<file path="src/rtl/rfphoenix_thread_ready_tracker_pkg.sv">
// Shared thread-select types: thread count, thread id and per-thread issue state.
package rfPhoenixPkg;
  localparam int NTHREADS = 8;
  localparam int TIDW     = $clog2(NTHREADS);

  typedef logic [TIDW-1:0] Tid;

  typedef enum logic [1:0] {
    OFF   = 2'd0,
    RUN   = 2'd1,
    MISS  = 2'd2,
    SLEEP = 2'd3
  } ThreadState;
endpackage

</file>
<file path="src/rtl/rfphoenix_thread_ready_slot.sv">
// One thread's issue-eligibility FSM and in-flight counter.
// RFPHOENIX_RDY_TIMEOUT_EN adds a stuck-count watchdog that re-arms the thread.
module rfphoenix_thread_ready_slot
  import rfPhoenixPkg::*;
#(
  parameter int MAXINFLIGHT = 1
) (
  input  logic       clk,
  input  logic       rst,
  input  logic       en,
  input  logic       sel,
  input  logic       ret,
  input  logic       miss,
  input  logic       mdone,
  input  logic       sleep,
  input  logic       wake,
  output logic       rdy,
  output logic [2:0] cnt,
  output logic       err,
  output logic       tmo
);
  localparam logic [2:0] MAXC = 3'(MAXINFLIGHT);

  ThreadState st, st_n;
  logic [2:0] cnt_n;
  logic       ok;
  logic       hit;

  assign ok  = (st == RUN) && (cnt < MAXC);
  assign rdy = ok;
  // A grant and a retire in the same cycle cancel out, so neither is judged on its own.
  assign err = (sel && !ret && !ok) || (ret && !sel && (cnt == 3'd0));

  always_comb begin
    st_n = st;
    if (!en) st_n = OFF;
    else begin
      case (st)
        OFF:     st_n = RUN;
        RUN:     if (miss) st_n = MISS; else if (sleep) st_n = SLEEP;
        MISS:    if (mdone) st_n = RUN;
        SLEEP:   if (wake) st_n = RUN;
        default: st_n = OFF;
      endcase
    end
  end

  always_comb begin
    cnt_n = cnt;
    if (sel && !ret && ok)                     cnt_n = cnt + 3'd1;
    else if (ret && !sel && (cnt != 3'd0))     cnt_n = cnt - 3'd1;
    if (!en)      cnt_n = 3'd0;
    else if (hit) cnt_n = 3'd0;
  end

  always_ff @(posedge clk or negedge rst) begin
    if (!rst) begin
      st  <= OFF;
      cnt <= 3'd0;
    end else begin
      st  <= st_n;
      cnt <= cnt_n;
    end
  end

`ifdef RFPHOENIX_RDY_TIMEOUT_EN
  logic [9:0] tmr;
  logic       tmo_q;

  assign hit = &tmr;
  assign tmo = tmo_q;

  // Timer only runs while a nonzero count sits unchanged.
  always_ff @(posedge clk or negedge rst) begin
    if (!rst) begin
      tmr   <= 10'd0;
      tmo_q <= 1'b0;
    end else begin
      tmr <= ((cnt_n != cnt) || (cnt == 3'd0)) ? 10'd0 : tmr + 10'd1;
      if (!en)      tmo_q <= 1'b0;
      else if (hit) tmo_q <= 1'b1;
    end
  end
`else
  assign hit = 1'b0;
  assign tmo = 1'b0;
`endif
endmodule

</file>
<file path="src/rtl/rfphoenix_thread_ready_tracker.sv">
// Thread request-vector producer for the round-robin selector; decodes event tids
// and instantiates one slot per thread. Optional timeouts: RFPHOENIX_RDY_TIMEOUT_EN.
module rfphoenix_thread_ready_tracker
  import rfPhoenixPkg::*;
#(
  parameter int NTHREADS    = rfPhoenixPkg::NTHREADS,
  parameter int MAXINFLIGHT = 1
) (
  input  logic                  clk,
  input  logic                  rst,
  input  logic [NTHREADS-1:0]   en_i,
  input  logic                  sel_v_i,
  input  Tid                    sel_tid_i,
  input  logic                  ret_v_i,
  input  Tid                    ret_tid_i,
  input  logic                  miss_v_i,
  input  Tid                    miss_tid_i,
  input  logic                  mdone_v_i,
  input  Tid                    mdone_tid_i,
  input  logic                  sleep_v_i,
  input  Tid                    sleep_tid_i,
  input  logic [NTHREADS-1:0]   wake_i,
  output logic [NTHREADS-1:0]   rdy_o,
  output logic [NTHREADS*3-1:0] inflight_o,
  output logic                  err_o,
  output logic [NTHREADS-1:0]   tmo_o
);
  logic [NTHREADS-1:0] sel_oh, ret_oh, miss_oh, mdone_oh, sleep_oh;
  logic [NTHREADS-1:0] rdy_q, err_v;
  logic                err_q;

  for (genvar t = 0; t < NTHREADS; t++) begin : g_slot
    assign sel_oh[t]   = sel_v_i   && (sel_tid_i   == Tid'(t));
    assign ret_oh[t]   = ret_v_i   && (ret_tid_i   == Tid'(t));
    assign miss_oh[t]  = miss_v_i  && (miss_tid_i  == Tid'(t));
    assign mdone_oh[t] = mdone_v_i && (mdone_tid_i == Tid'(t));
    assign sleep_oh[t] = sleep_v_i && (sleep_tid_i == Tid'(t));

    rfphoenix_thread_ready_slot #(.MAXINFLIGHT(MAXINFLIGHT)) u_slot (
      .clk   (clk),
      .rst   (rst),
      .en    (en_i[t]),
      .sel   (sel_oh[t]),
      .ret   (ret_oh[t]),
      .miss  (miss_oh[t]),
      .mdone (mdone_oh[t]),
      .sleep (sleep_oh[t]),
      .wake  (wake_i[t]),
      .rdy   (rdy_q[t]),
      .cnt   (inflight_o[3*t +: 3]),
      .err   (err_v[t]),
      .tmo   (tmo_o[t])
    );
  end

  // Same-cycle mask keeps the selector from re-granting the thread it just picked.
  assign rdy_o = rdy_q & ~sel_oh;
  assign err_o = err_q;

  always_ff @(posedge clk or negedge rst) begin
    if (!rst)        err_q <= 1'b0;
    else if (|err_v) err_q <= 1'b1;
  end
endmodule
</file>
<file path="config.mk">
export PLATFORM = ihp-sg13g2
export DESIGN_NAME = rfphoenix_thread_ready_tracker
export DESIGN_NICKNAME = d
export VERILOG_FILES = /design/src/rtl/rfphoenix_thread_ready_tracker_pkg.sv /design/src/rtl/rfphoenix_thread_ready_slot.sv /design/src/rtl/rfphoenix_thread_ready_tracker.sv
export SDC_FILE = /design/constraint.sdc
export NUM_CORES = 1
export LEC_CHECK = 0
export ABC_CLOCK_PERIOD_IN_PS = 900
export BUFFER_PORTS_ARGS = -buffer_cell sg13g2_buf_2
export CAP_MARGIN = 5
export CORE_AREA = 18 18 110 131
export DETAILED_ROUTE_END_ITERATION = 6
export DIE_AREA = 0 0 128 149
export MAX_ROUTING_LAYER = Metal4
export PLACE_DENSITY = 0.76
export SLEW_MARGIN = 0
export SYNTH_ARGS = -nofsm -noshare
export SYNTH_HDL_FRONTEND = slang
export SYNTH_SLANG_ARGS = --single-unit
</file>
<file path="constraint.sdc">
create_clock -name clk -period 0.9 [get_ports clk]
set_input_delay 0.09 -clock clk [delete_from_list [all_inputs] [get_ports clk]]
set_output_delay 0.09 -clock clk [all_outputs]
set_load 0.01 [all_outputs]
</file>
# After elaboration in Yosys (flattened, before gate mapping)
# Cells that the tools add are included.
[word_totals] reg_bits=41 out_inout_bits=41
[classes] add_sub_neg=16 magnitude_cmp=8 eq_ne=91 mux=72 bitwise=2 n_reduce_logical=166
[op_table] cell="1-bit logical AND" count=96
[op_table] cell="2-bit two-way mux" count=40
[op_table] cell="3-bit two-way mux" count=24
[op_table] cell="2-bit case mux with 4 select lines" count=8
[op_table] cell="3-bit == test (second input constant)" count=20
[op_table] cell="3-bit zero test" count=13
[op_table] cell="2-bit == test (second input constant)" count=16
[op_table] cell="4-bit by 2-bit inequality test with 1-bit output (second input constant)" count=8
[op_table] cell="3-bit by 2-bit == test with 1-bit output (second input constant)" count=10
[op_table] cell="3-bit by 1-bit adder with 3-bit output (second input constant)" count=8
[op_table] cell="1-bit zero test" count=24
[op_table] cell="3-bit by 1-bit less-than comparator with 1-bit output (second input constant)" count=8
[op_table] cell="3-bit by 1-bit inequality test with 1-bit output (second input constant)" count=8
[op_table] cell="3-bit by 2-bit inequality test with 1-bit output (second input constant)" count=8
[op_table] cell="3-bit inequality test (second input constant)" count=8
[op_table] cell="3-bit AND reduction" count=8
[op_table] cell="3-bit nonzero test" count=8
[op_table] cell="3-bit by 1-bit subtractor with 3-bit output (second input constant)" count=8
[op_table] cell="2-bit by 1-bit == test with 1-bit output (second input constant)" count=8
[op_table] cell="2-bit zero test" count=8
[op_table] cell="3-bit by 1-bit == test with 1-bit output (second input constant)" count=5
[op_table] cell="8-bit AND" count=1
[op_table] cell="1-bit logical OR" count=8
[op_table] cell="8-bit inverter" count=1
[op_table] cell="8-bit OR reduction" count=1

# Depth between registers and ports, before layout
# Gate-level depths: netlist of run 1.
[depth] word_depth=8 depth_mapped=6 depth_no_buf=6

# Cells and area by module
# Synthesis of run 1 repeated with hierarchy kept, for this count alone.
[hier_totals] hier_cells=364 hier_area_um2=5012.9
[by_module_without_submodules] mod="rfphoenix_thread_ready_slot" instances=8 cells_each=34 area_per_inst_um2=528.0 seq_area_each_um2=244.9
[by_module_without_submodules] mod="rfphoenix_thread_ready_tracker" instances=1 cells_each=92 area_per_inst_um2=789.3 seq_area_each_um2=49.0

# Worst setup path after synthesis of run 1
# Ideal clock, no wire load.
[synth_timing] path_kind="register to register" startpoint="register g_slot[7].u_slot.cnt[1]" endpoint="register err_q (netlist: err_o)" setup_time_ns=0.133 t_arrival_ns=0.870 required_ns=0.767 slack_ns=-0.103 stages_incl_launch_ff=7 n_path_buf=0 path_cell_list="dfrbpq_1 or2_1 or3_1 and2_1 o21ai_1 and4_1 nand4_1"
[synth_between] elab_chain_len=6
[synth_lines] item="start: declaration" line="rfphoenix_thread_ready_slot.sv:18" rtl="output logic [2:0] cnt,"
[synth_lines] item="start signal: assignment" line="rfphoenix_thread_ready_slot.sv:62" rtl="cnt <= cnt_n;"
[synth_lines] item="3-bit by 1-bit less-than comparator with 1-bit output" line="rfphoenix_thread_ready_slot.sv:29" rtl="assign ok = (st == RUN) && (cnt < MAXC);"
[synth_lines] item="1-bit logical AND" line="rfphoenix_thread_ready_slot.sv:29"
[synth_lines] item="1-bit zero test" line="rfphoenix_thread_ready_slot.sv:32" rtl="assign err = (sel && !ret && !ok) || (ret && !sel && (cnt == 3'd0));"
[synth_lines] item="1-bit logical AND" line="rfphoenix_thread_ready_slot.sv:32"
[synth_lines] item="1-bit logical OR (*)" line="rfphoenix_thread_ready_slot.sv:32"
[synth_lines] item="8-bit OR reduction (*)" line="rfphoenix_thread_ready_tracker.sv:62" rtl="else if (|err_v) err_q <= 1'b1;"
[synth_lines] item="end signal: assignment" line="rfphoenix_thread_ready_tracker.sv:61" rtl="if (!rst) err_q <= 1'b0;"
[synth_lines] item="end signal: assignment" line="rfphoenix_thread_ready_tracker.sv:62"
[synth_lines] item="end: declaration" line="rfphoenix_thread_ready_tracker.sv:30" rtl="logic err_q;"
# Every way passes the cells marked *; elsewhere a longest branch is shown, timed or not.
# A chain may end at the register's enable or synchronous reset.

# Final worst setup path of run 1
[layout_timing] startpoint="register g_slot[3].u_slot.st[1]" endpoint="output port rdy_o[3]"
[layout_between] elab_chain_len=3
[layout_lines] item="start: declaration" line="rfphoenix_thread_ready_slot.sv:24" rtl="ThreadState st, st_n;"
[layout_lines] item="start signal: assignment" line="rfphoenix_thread_ready_slot.sv:61" rtl="st <= st_n;"
[layout_lines] item="2-bit by 1-bit == test with 1-bit output" line="rfphoenix_thread_ready_slot.sv:29"
[layout_lines] item="1-bit logical AND" line="rfphoenix_thread_ready_slot.sv:29"
[layout_lines] item="8-bit AND" line="rfphoenix_thread_ready_tracker.sv:57" rtl="assign rdy_o = rdy_q & ~sel_oh;"
[layout_lines] item="end: declaration" line="rfphoenix_thread_ready_tracker.sv:23" rtl="output logic [NTHREADS-1:0] rdy_o,"
# Every way passes these cells.

==> results of run 1 <==
[flip-flops by register name (all words and copies together), names as in the netlist]
name               flops
g_slot.u_slot.cnt     24
g_slot.u_slot.st      16
err_o                  1
[cells in the final DEF (no fill, tap or decap), types with 7 or more instances in the layout]
| cell type | netlist | routed |
|---|---|---|
| nor3_2 | 2 | 7 |
| nor2_1 | 37 | 32 |
| nand2_2 | 1 | 7 |
| buf_2 | 0 | 87 |
| o21ai_1 | 30 | 30 |
| nor2b_2 | 3 | 9 |
| inv_1 | 28 | 32 |
| a21oi_1 | 26 | 21 |
| nor3_1 | 17 | 12 |
| dfrbpq_2 | 0 | 8 |
| nand3_1 | 13 | 13 |
| nand2_1 | 29 | 23 |
| buf_4 | 0 | 9 |
| a22oi_1 | 8 | 8 |
| nand4_1 | 7 | 7 |
| buf_1 | 8 | 117 |
| tielo | 1 | 8 |
| dfrbpq_1 | 41 | 33 |
| nand2b_1 | 20 | 18 |
| a221oi_1 | 9 | 9 |
| and2_1 | 13 | 12 |
| nor2b_1 | 19 | 13 |
| nor2_2 | 3 | 8 |
[area by class of cell]
type                    instances  share of cell area [%]
tie cells                       8                  0.8454
repair buffers                210                   25.81
clock inverters                 7                  0.5548
inverters                      28                   2.299
multi-input cells             266                   39.13
clock buffers                   9                   1.902
flip-flops and latches         41                   29.46
[worst paths after layout]
kind / cells past startpoint / startpoint / endpoint
setup / recovery: 5 / g_slot[3].u_slot.st[1]$_DFFE_PN0P_ / rdy_o[3]
hold / removal: 3 / en_i[4] / g_slot[4].u_slot.cnt[1]$_DFFE_PN0P_
setup reg to reg: 7 / g_slot[3].u_slot.st[1]$_DFFE_PN0P_ / err_o$_DFFE_PN0P_
hold reg to reg: 2 / g_slot[0].u_slot.cnt[2]$_DFFE_PN0P_ / g_slot[0].u_slot.cnt[2]$_DFFE_PN0P_
max in group asynchronous: 2 / rst / g_slot[7].u_slot.cnt[0]$_DFFE_PN0P_
min in group asynchronous: 1 / rst / g_slot[1].u_slot.st[1]$_DFFE_PN0P_
[metrics by stage]
step | instance area [sq um] | setup slack, ps | TNS [ps]
final | 6868 | -222.8 | -1699
after global routing | 6868 | -300.1 | -3097
after CTS | 6679 | -201.7 | -1324
after detailed placement | 6245 | -155.1 | -1431
after global placement | 6245 | -129.1 | -855.4
after floorplan | 4852 | -30.59 | -30.59
[cells by family (layout without fill, tap and decap cells)]
logic type / count (synthesis) / count (layout)
buffers and inverters: 36 / 254
XOR/XNOR: 2 / 2
other: 1 / 8
flip-flops: 41 / 41
multiplexers: 2 / 2
AO/OA/AOI/OAI: 75 / 75
AND/OR/NAND/NOR: 187 / 187
[power by group]
group | internal [mW] | total, mW | switching (mW)
combinational | 0.287 | 0.585 | 0.298
sequential | 2.49 | 2.51 | 0.0183
clock | 0.391 | 0.835 | 0.444
total | 3.17 | 3.93 | 0.761
[routing by layer]
layer,vias to the layer above,part of all wire [%]
Metal1,1656,-
Metal2,1493,57
Metal3,131,37
Metal4,0,6.0
Metal5,-,0
[worst register-to-register path: stages (launching register included)]
cell      delay, ps
dfrbpq_1        180
nand2b_2        130
nor4_2          180
buf_1           120
inv_2            30
a22oi_1          70
and4_1          150
nand4_1          80
[what timing repair did]
action / in CTS / in global routing
gates resized for setup: 26 / 27
hold endpoints to repair: 0 / 1
pin swaps: 24 / 20
hold buffers: 0 / 1
setup buffers: 25 / 10
endpoints found under the setup margin: 16 / 24
==> impl_metrics.toml, run 1 <==
[logic_synthesis]
synth_top_area_share_pct = 42.16
synth_comb_area_leader = "simple AND/OR/NAND/NOR gates"
ys_ff_latch = 41
synthMuxAreaShare_pct = 0.7617
synth-compound-area-share_pct = 15.76
synthXorXnorAreaFrac_pct = 0.6093
synth-seq-area-share_pct = 42.16
syn_area_sq_um = 4765
synth_flop_cell = "dfrbpq_1"
yosys.area.top_type = "dfrbpq_1"
syn_area_per_cell_sq_um = 13.85
synth_common_cells = "dfrbpq_1 (41), nor2_1 (37), o21ai_1 (30)"
synth_most_common_cell = "dfrbpq_1"
ys_types = 33
synthTopCellsByArea = "dfrbpq_1 (42%), o21ai_1 (5.7%), nor2_1 (5.6%), a21oi_1 (5.0%), nand2_1 (4.4%)"
syn_inst = 344
yosys_warnings = 1
yosys.area_share.simple_pct = 36.14

[final_layout]
layout.cells.non_filler = 569
drive_above_1_share_pct = 27.94
utilization_pct = 68.33
nets = 602
multiInputGateArea_sq_um = 2687
fillers = 526
area_growth_syn_to_layout_pct = 44.14
num_antenna_cells = 0
seq_area_sq_um = 2023

[timing]
hold_viol = 0
worst_pin_slew_ps = 255.5
drv_fanout = 0
setup_viol = 19
rsz0062_at_grt = "yes"
hold_ws_ps = 19.97
worst_slack_ps = -222.8
fin_crit_ps = 1123
max_freq_mhz = 890.7
skew_ps = 5.943
fin_crit_sh_pct = 124.8
drv_slew = 0
relSlewSlack_pct = 89.81

[clocking]
clockBufferDepth = 2
path_clk_slew_ps = 50
cts_max_level = 3
clk-insertion-delay-late_ps = 230
cts.sinks = 41
cts_tree = "done"
cts_buffers = 9
cts-root-buf = "buf_4"

[power_and_ir_drop]
p_leak_nw = 235.3
ir_drop_mv = 4.369
cellPowerDensity_nw_per_um2 = 572.2
finalPower_mw = 3.930

[placed_design]
io_buffers = 70
globalplace.congestion = 0.6499
dp_hpwl_microns = 10200
dp.cells = 522

[critical_path]
crit_type = "flip-flop to output port"
worstSetupEndpointType = "output port"
cp_common_cell = "buf_2"
start_kind = "flip-flop"
cp_max_fo = 3
critPathBufInv = 2
crit_required_ps = 810
crit_chain = "nand2b_2 > nor4_2 > buf_2 > and2_1 > buf_2"
arrival_ps = 1030
rrSetupSlack_ps = -170
slowest_stage = "dfrbpq_1"
cp_slowest_stage_delay_ps = 180
crit_family = "simple AND/OR/NAND/NOR gates"

[route]
vias_per_cell = 5.764
wl_metal4_microns = 782
dr_wl_metal3_microns = 4804
first_iter_violations = 325
first_pass_iters = 4
vias = 3280
drc = 0
antenna_left = 0
wl_microns = 13140
wl_metal2_microns = 7553
wl_per_cell_microns = 23.09

[status]
violations = "negative setup slack"
status = "complete, but fails checks"

[grt]
metal4_usage_pct = 0.1734
grt_max_degree = 9
grt_usage_pct = 13.28
first_global_vias = 3160
grt_remaining_overflow = 0
grt_util_metal2_pct = 27.32
grt_pass1_wl_microns = 20260
grt_busiest_layer = "Metal2"
grt_util_metal3_pct = 12.56
antenna_found_initial = 0

[min_path]
hp-class = "input pin to flip-flop"

[floorplanning]
num_rows = 29
die_h_microns = 149
nWellTaps = 0
initial_utilization_pct = 47.41
boundaryPins = 79
fp.dieW_microns = 128
core_area_sq_um = 10050
dieArea_sq_um = 19070

[flow_run]
maxCapViolations = 0
(Power assumes the default switching activity.)
==> run 2: changes to the inputs <==
--- a/config.mk
+++ b/config.mk
@@ -12,7 +12,7 @@
 export DETAILED_ROUTE_END_ITERATION = 6
 export DIE_AREA = 0 0 128 149
 export MAX_ROUTING_LAYER = Metal4
-export PLACE_DENSITY = 0.76
+export PLACE_DENSITY = 0.85
 export SLEW_MARGIN = 0
 export SYNTH_ARGS = -nofsm -noshare
 export SYNTH_HDL_FRONTEND = slang
==> impl_metrics.toml, run 2 (synthesized netlist as in run 1, its figures left out) <==
[power_and_ir_drop]
switching_share_pct = 19.25
p_leak_nw = 241.0
seqPwrFrac_pct = 64.0
ir_drop_mv = 5.917
clockPowerShare_pct = 21.2
switchingPower_uw = 755.5
p_int_mw = 3.168
pwr-share-comb_pct = 14.7
cellPowerDensity_nw_per_um2 = 574.4

[route]
first_pass_iters = 4
wl_per_cell_microns = 22.74
vias_per_cell = 5.785
drc = 0
first_iter_violations = 321
vias = 3286
wl_microns = 12920
antenna_left = 0

[grt]
antenna_found_initial = 0
grt_remaining_overflow = 0
grt_pass1_wl_microns = 19360
first_global_vias = 3064
grt_usage_pct = 12.91
grt_max_degree = 9

[critical_path]
crit_type = "flip-flop to output port"
cp_max_fo = 3
crit_required_ps = 810
start_kind = "flip-flop"
arrival_ps = 1040
worstSetupEndpointType = "output port"

[clocking]
cts_max_level = 3
path_clk_slew_ps = 50
cts-root-buf = "buf_4"
clk-insertion-delay-late_ps = 240
clockBufferDepth = 2
cts.sinks = 41
cts_buffers = 9
cts_tree = "done"

[timing]
relSlewSlack_pct = 91.41
rsz0062_at_grt = "yes"
drv_slew = 0
fin_crit_sh_pct = 125.2
worst_pin_slew_ps = 215.4
fin_crit_ps = 1127
worst_slack_ps = -227.1
skew_ps = 6.607
drv_fanout = 0
hold_viol = 0
max_freq_mhz = 887.2
setup_viol = 17

[placed_design]
pre_cts_slack_ps = -216.2
io_buffers = 70
globalplace.congestion = 0.6440
dp_hpwl_microns = 10050

[min_path]
hp-class = "input pin to flip-flop"

[floorplanning]
nWellTaps = 0
fp.dieW_microns = 128
initial_utilization_pct = 47.41
num_rows = 29
dieArea_sq_um = 19070
boundaryPins = 79
core_area_sq_um = 10050
die_h_microns = 149

[final_layout]
nets = 601
utilization_pct = 67.97
seq_area_sq_um = 2029
top_register = "g_slot.u_slot.cnt"
fillers = 506
multiInputGateArea_sq_um = 2665
layout_common_cells = "buf_1 (122), buf_2 (79), nor2_1 (33), inv_1 (33)"
final_common_cell = "buf_1"
area_growth_syn_to_layout_pct = 43.37
drive_above_1_share_pct = 25.88
num_antenna_cells = 0
largest_reg_flops = 24

[status]
status = "complete, but fails checks"
violations = "negative setup slack"

[flow_run]
maxCapViolations = 0
==> run 2: changes by cell type in the layout (fill, tap and decap cells not counted), sizes merged <==
cell         before  now
buf             218  213
dlygate4sd3       1    5
==> run 2: power by group through the flow <==
stage	clock, mW	sequential [mW]	combinational (mW)
after floorplan	0	2.54	0.216
after global routing	0.931	2.51	0.634
after CTS	0.859	2.51	0.511
final	0.833	2.51	0.578
after detailed placement	0	2.54	0.467
after global placement	0	2.53	0.454
==> run 2: area by class of cell <==
class | count | share of cell area (%)
clock buffer | 9 | 1.912
clock inverter | 7 | 0.5578
inverter | 28 | 2.284
multi-input combinational | 266 | 39.02
sequential | 41 | 29.69
tie | 8 | 0.8499
timing repair buffer | 209 | 25.68
==> run 2: path summary, 6_finish.rpt <==
check | startpoint | to | slack [ps] | cells after the start
setup / recovery | g_slot[0].u_slot.st[1]$_DFFE_PN0P_ | rdy_o[0] | -230 | 5
hold / removal | en_i[3] | g_slot[3].u_slot.st[1]$_DFFE_PN0P_ | 20 | 3
setup reg to reg | g_slot[0].u_slot.st[1]$_DFFE_PN0P_ | g_slot[0].u_slot.cnt[0]$_DFFE_PN0P_ | -150 | 7
hold reg to reg | g_slot[0].u_slot.cnt[2]$_DFFE_PN0P_ | g_slot[0].u_slot.cnt[2]$_DFFE_PN0P_ | 360 | 2
max in group asynchronous | rst | g_slot[0].u_slot.st[1]$_DFFE_PN0P_ | 500 | 2
min in group asynchronous | rst | g_slot[6].u_slot.cnt[1]$_DFFE_PN0P_ | 120 | 1
==> run 2: what timing repair did <==
item,4_1_cts,5_1_grt
hold endpoints to repair,1,4
setup buffers,20,16
endpoints found under the setup margin,16,22
hold buffers,1,4
resized for setup,26,20
pin swaps,16,26
==> run 2: per-layer routing <==
| metal | wire [microns] | global-route usage, % | up-vias |
|---|---|---|---|
| Metal2 | 7268 | 26.41 | 1462 |
| Metal1 | - | - | 1657 |
| Metal4 | 1052 | 0.7927 | 0 |
| Metal3 | 4597 | 11.86 | 167 |
| Metal5 | 0 | - | - |
==> run 2: per-stage QoR <==
stage / total power [mW] / instances / area, sq um / setup TNS, ps / hold WS [ps]
finish: 3.924 / 568 / 6831 / -1725 / 23.23
global route: 4.077 / 568 / 6831 / -3129 / 3.754
CTS: 3.878 / 549 / 6566 / -1375 / 0.5015
detailed placement: 3.003 / 513 / 6158 / -1453 / 255.2
global placement: 2.989 / 513 / 6158 / -779.3 / 249.7
floorplan: 2.758 / 351 / 4852 / -30.59 / 171.7
==> run 2: worst max-delay path: stages, from the launching register on <==
cell	delay (ps)
dfrbpq_1	180
nand2b_2	120
nor4_2	190
buf_1	110
nor2b_2	110
buf_2	90
==> run 3: changes to the inputs <==
--- a/config.mk
+++ b/config.mk
@@ -8,11 +8,12 @@
 export ABC_CLOCK_PERIOD_IN_PS = 900
 export BUFFER_PORTS_ARGS = -buffer_cell sg13g2_buf_2
 export CAP_MARGIN = 5
-export CORE_AREA = 18 18 110 131
+export CORE_AREA = 18 18 113 135
+export CTS_BUF_LIST = sg13g2_buf_4 sg13g2_buf_8
 export DETAILED_ROUTE_END_ITERATION = 6
-export DIE_AREA = 0 0 128 149
+export DIE_AREA = 0 0 131 153
 export MAX_ROUTING_LAYER = Metal4
-export PLACE_DENSITY = 0.85
+export PLACE_DENSITY = 0.81
 export SLEW_MARGIN = 0
 export SYNTH_ARGS = -nofsm -noshare
 export SYNTH_HDL_FRONTEND = slang
==> impl_metrics.toml, run 3 (synthesized netlist as in run 1, its figures left out) <==
[timing]
fin_crit_sh_pct = 118.0
max_freq_mhz = 941.6
setup_viol = 18
fin_crit_ps = 1062
hold_viol = 0
worst_pin_slew_ps = 258.2
setup_tns_ps = -1485
worst_slack_ps = -162.0
drv_slew = 0
skew_ps = 8.392
relSlewSlack_pct = 89.70
rsz0062_at_grt = "yes"
drv_fanout = 0

[clocking]
cts_buffers = 9
cts_tree = "done"
cts-root-buf = "buf_4"
cts.sinks = 41
clockBufferDepth = 2
cts_max_level = 3
clk-insertion-delay-late_ps = 230
path_clk_slew_ps = 50

[grt]
grt_remaining_overflow = 0
grt_pass1_wl_microns = 19700
grt_max_degree = 9
first_global_vias = 3057
grt_usage_pct = 12.39
antenna_found_initial = 0

[route]
vias_per_cell = 5.728
dr_wl_metal3_microns = 4914
wl_per_cell_microns = 23.76
drc = 0
wl_metal4_microns = 1025
wl_metal2_microns = 7249
vias = 3179
antenna_left = 0
first_iter_violations = 312
first_pass_iters = 4
wl_microns = 13190

[final_layout]
num_antenna_cells = 0
nets = 588
layout_common_cells = "buf_1 (104), buf_2 (90), nor2_1 (33), inv_1 (33), o21ai_1 (30)"
top_register = "g_slot.u_slot.cnt"
drive_above_1_share_pct = 28.29
largest_reg_flops = 24
seq_area_sq_um = 2030
fillers = 599
final_common_cell = "buf_1"
multiInputGateArea_sq_um = 2671
area_growth_syn_to_layout_pct = 40.52

[min_path]
hp-class = "input pin to flip-flop"
worstHoldPathCells = 3

[power_and_ir_drop]
cellPowerDensity_nw_per_um2 = 585.1
p_leak_nw = 283.5
finalPower_mw = 3.918
ir_drop_mv = 6.534

[critical_path]
crit_required_ps = 1000
rr_worst_depth = 6
crit_type = "flip-flop to flip-flop"
worstSetupEndpointType = "flip-flop"
start_kind = "flip-flop"
cp_max_fo = 2
arrival_ps = 1160

[placed_design]
pre_cts_slack_ps = -176.4
globalplace.congestion = 0.6493
io_buffers = 70
dp_hpwl_microns = 10510

[floorplanning]
num_rows = 30
nWellTaps = 0
fp.dieW_microns = 131
die_h_microns = 153
core_area_sq_um = 10720
boundaryPins = 79
dieArea_sq_um = 20040
initial_utilization_pct = 44.43

[status]
status = "complete, but fails checks"
violations = "negative setup slack"

[flow_run]
maxCapViolations = 0
[run 3: cell types whose count changed in the layout (fill, tap and decap cells not counted)]
cell | before | now
a21oi_2 | 3 | 5
buf_8 | 3 | 1
dfrbpq_2 | 11 | 12
and2_1 | 12 | 13
nor2b_1 | 13 | 14
dfrbpq_1 | 30 | 29
nor2b_2 | 9 | 8
buf_1 | 122 | 104
dlygate4sd3_1 | 5 | 1
and2_2 | 2 | 1
buf_2 | 79 | 90
a21oi_1 | 23 | 21
[run 3: final timing paths]
check,start,endpoint,slack [ps]
setup / recovery,g_slot[7].u_slot.cnt[1]$_DFFE_PN0P_,err_o$_DFFE_PN0P_,-160
hold reg to reg,g_slot[0].u_slot.cnt[2]$_DFFE_PN0P_,g_slot[0].u_slot.cnt[2]$_DFFE_PN0P_,320
setup reg to reg,g_slot[7].u_slot.cnt[1]$_DFFE_PN0P_,err_o$_DFFE_PN0P_,-160
max in group asynchronous,rst,g_slot[4].u_slot.st[0]$_DFFE_PN0P_,440
min in group asynchronous,rst,g_slot[5].u_slot.cnt[0]$_DFFE_PN0P_,100
hold / removal,en_i[6],g_slot[6].u_slot.st[1]$_DFFE_PN0P_,20
[run 3: layout make-up]
cell class,count,area share [%]
sequential,41,30.33
clock inverter,7,0.5691
tie,8,0.8672
clock buffer,9,1.951
multi-input combinational,266,39.89
timing repair buffer,196,24.07
inverter,28,2.331
[run 3: what timing repair did]
item                                    4_1_cts  5_1_grt
hold buffers                                  0        1
setup buffers                                20        7
endpoints found under the hold margin         0        1
resized for setup                            26       23
pin swaps                                    16       19
endpoints found under the setup margin       17       22
[run 3: worst max-delay path: stages, from the launching register on]
cell,delay [ps]
dfrbpq_2,190
or2_1,120
or3_1,160
and2_1,80
o21ai_1,90
and4_1,190
nand4_1,100
[run 3: metal layers]
| metal | vias up | GRT usage [%] | share of wire [%] |
|---|---|---|---|
| Metal2 | 1429 | 24.58 | 55 |
| Metal3 | 124 | 11.73 | 37 |
| Metal4 | 0 | 1.104 | 7.8 |
| Metal1 | 1626 | - | - |
| Metal5 | - | - | 0 |
[run 3: stage by stage]
step / util [%] / hold WS, ps / instances / cell area (sq um)
after CTS: 61.32 / 4.531 / 551 / 6575
after global placement: 57.63 / 247.1 / 515 / 6180
after global routing: 62.44 / 1.835 / 555 / 6695
final: 62.44 / 21.45 / 555 / 6695
after detailed placement: 57.63 / 251.7 / 515 / 6180
after floorplan: - / 171.7 / 351 / 4852
[run 3: power by group]
group | switching, mW | internal [mW]
Combinational | 0.290 | 0.258
Clock | 0.467 | 0.392
Sequential | 0.0174 | 2.49
Total | 0.775 | 3.14
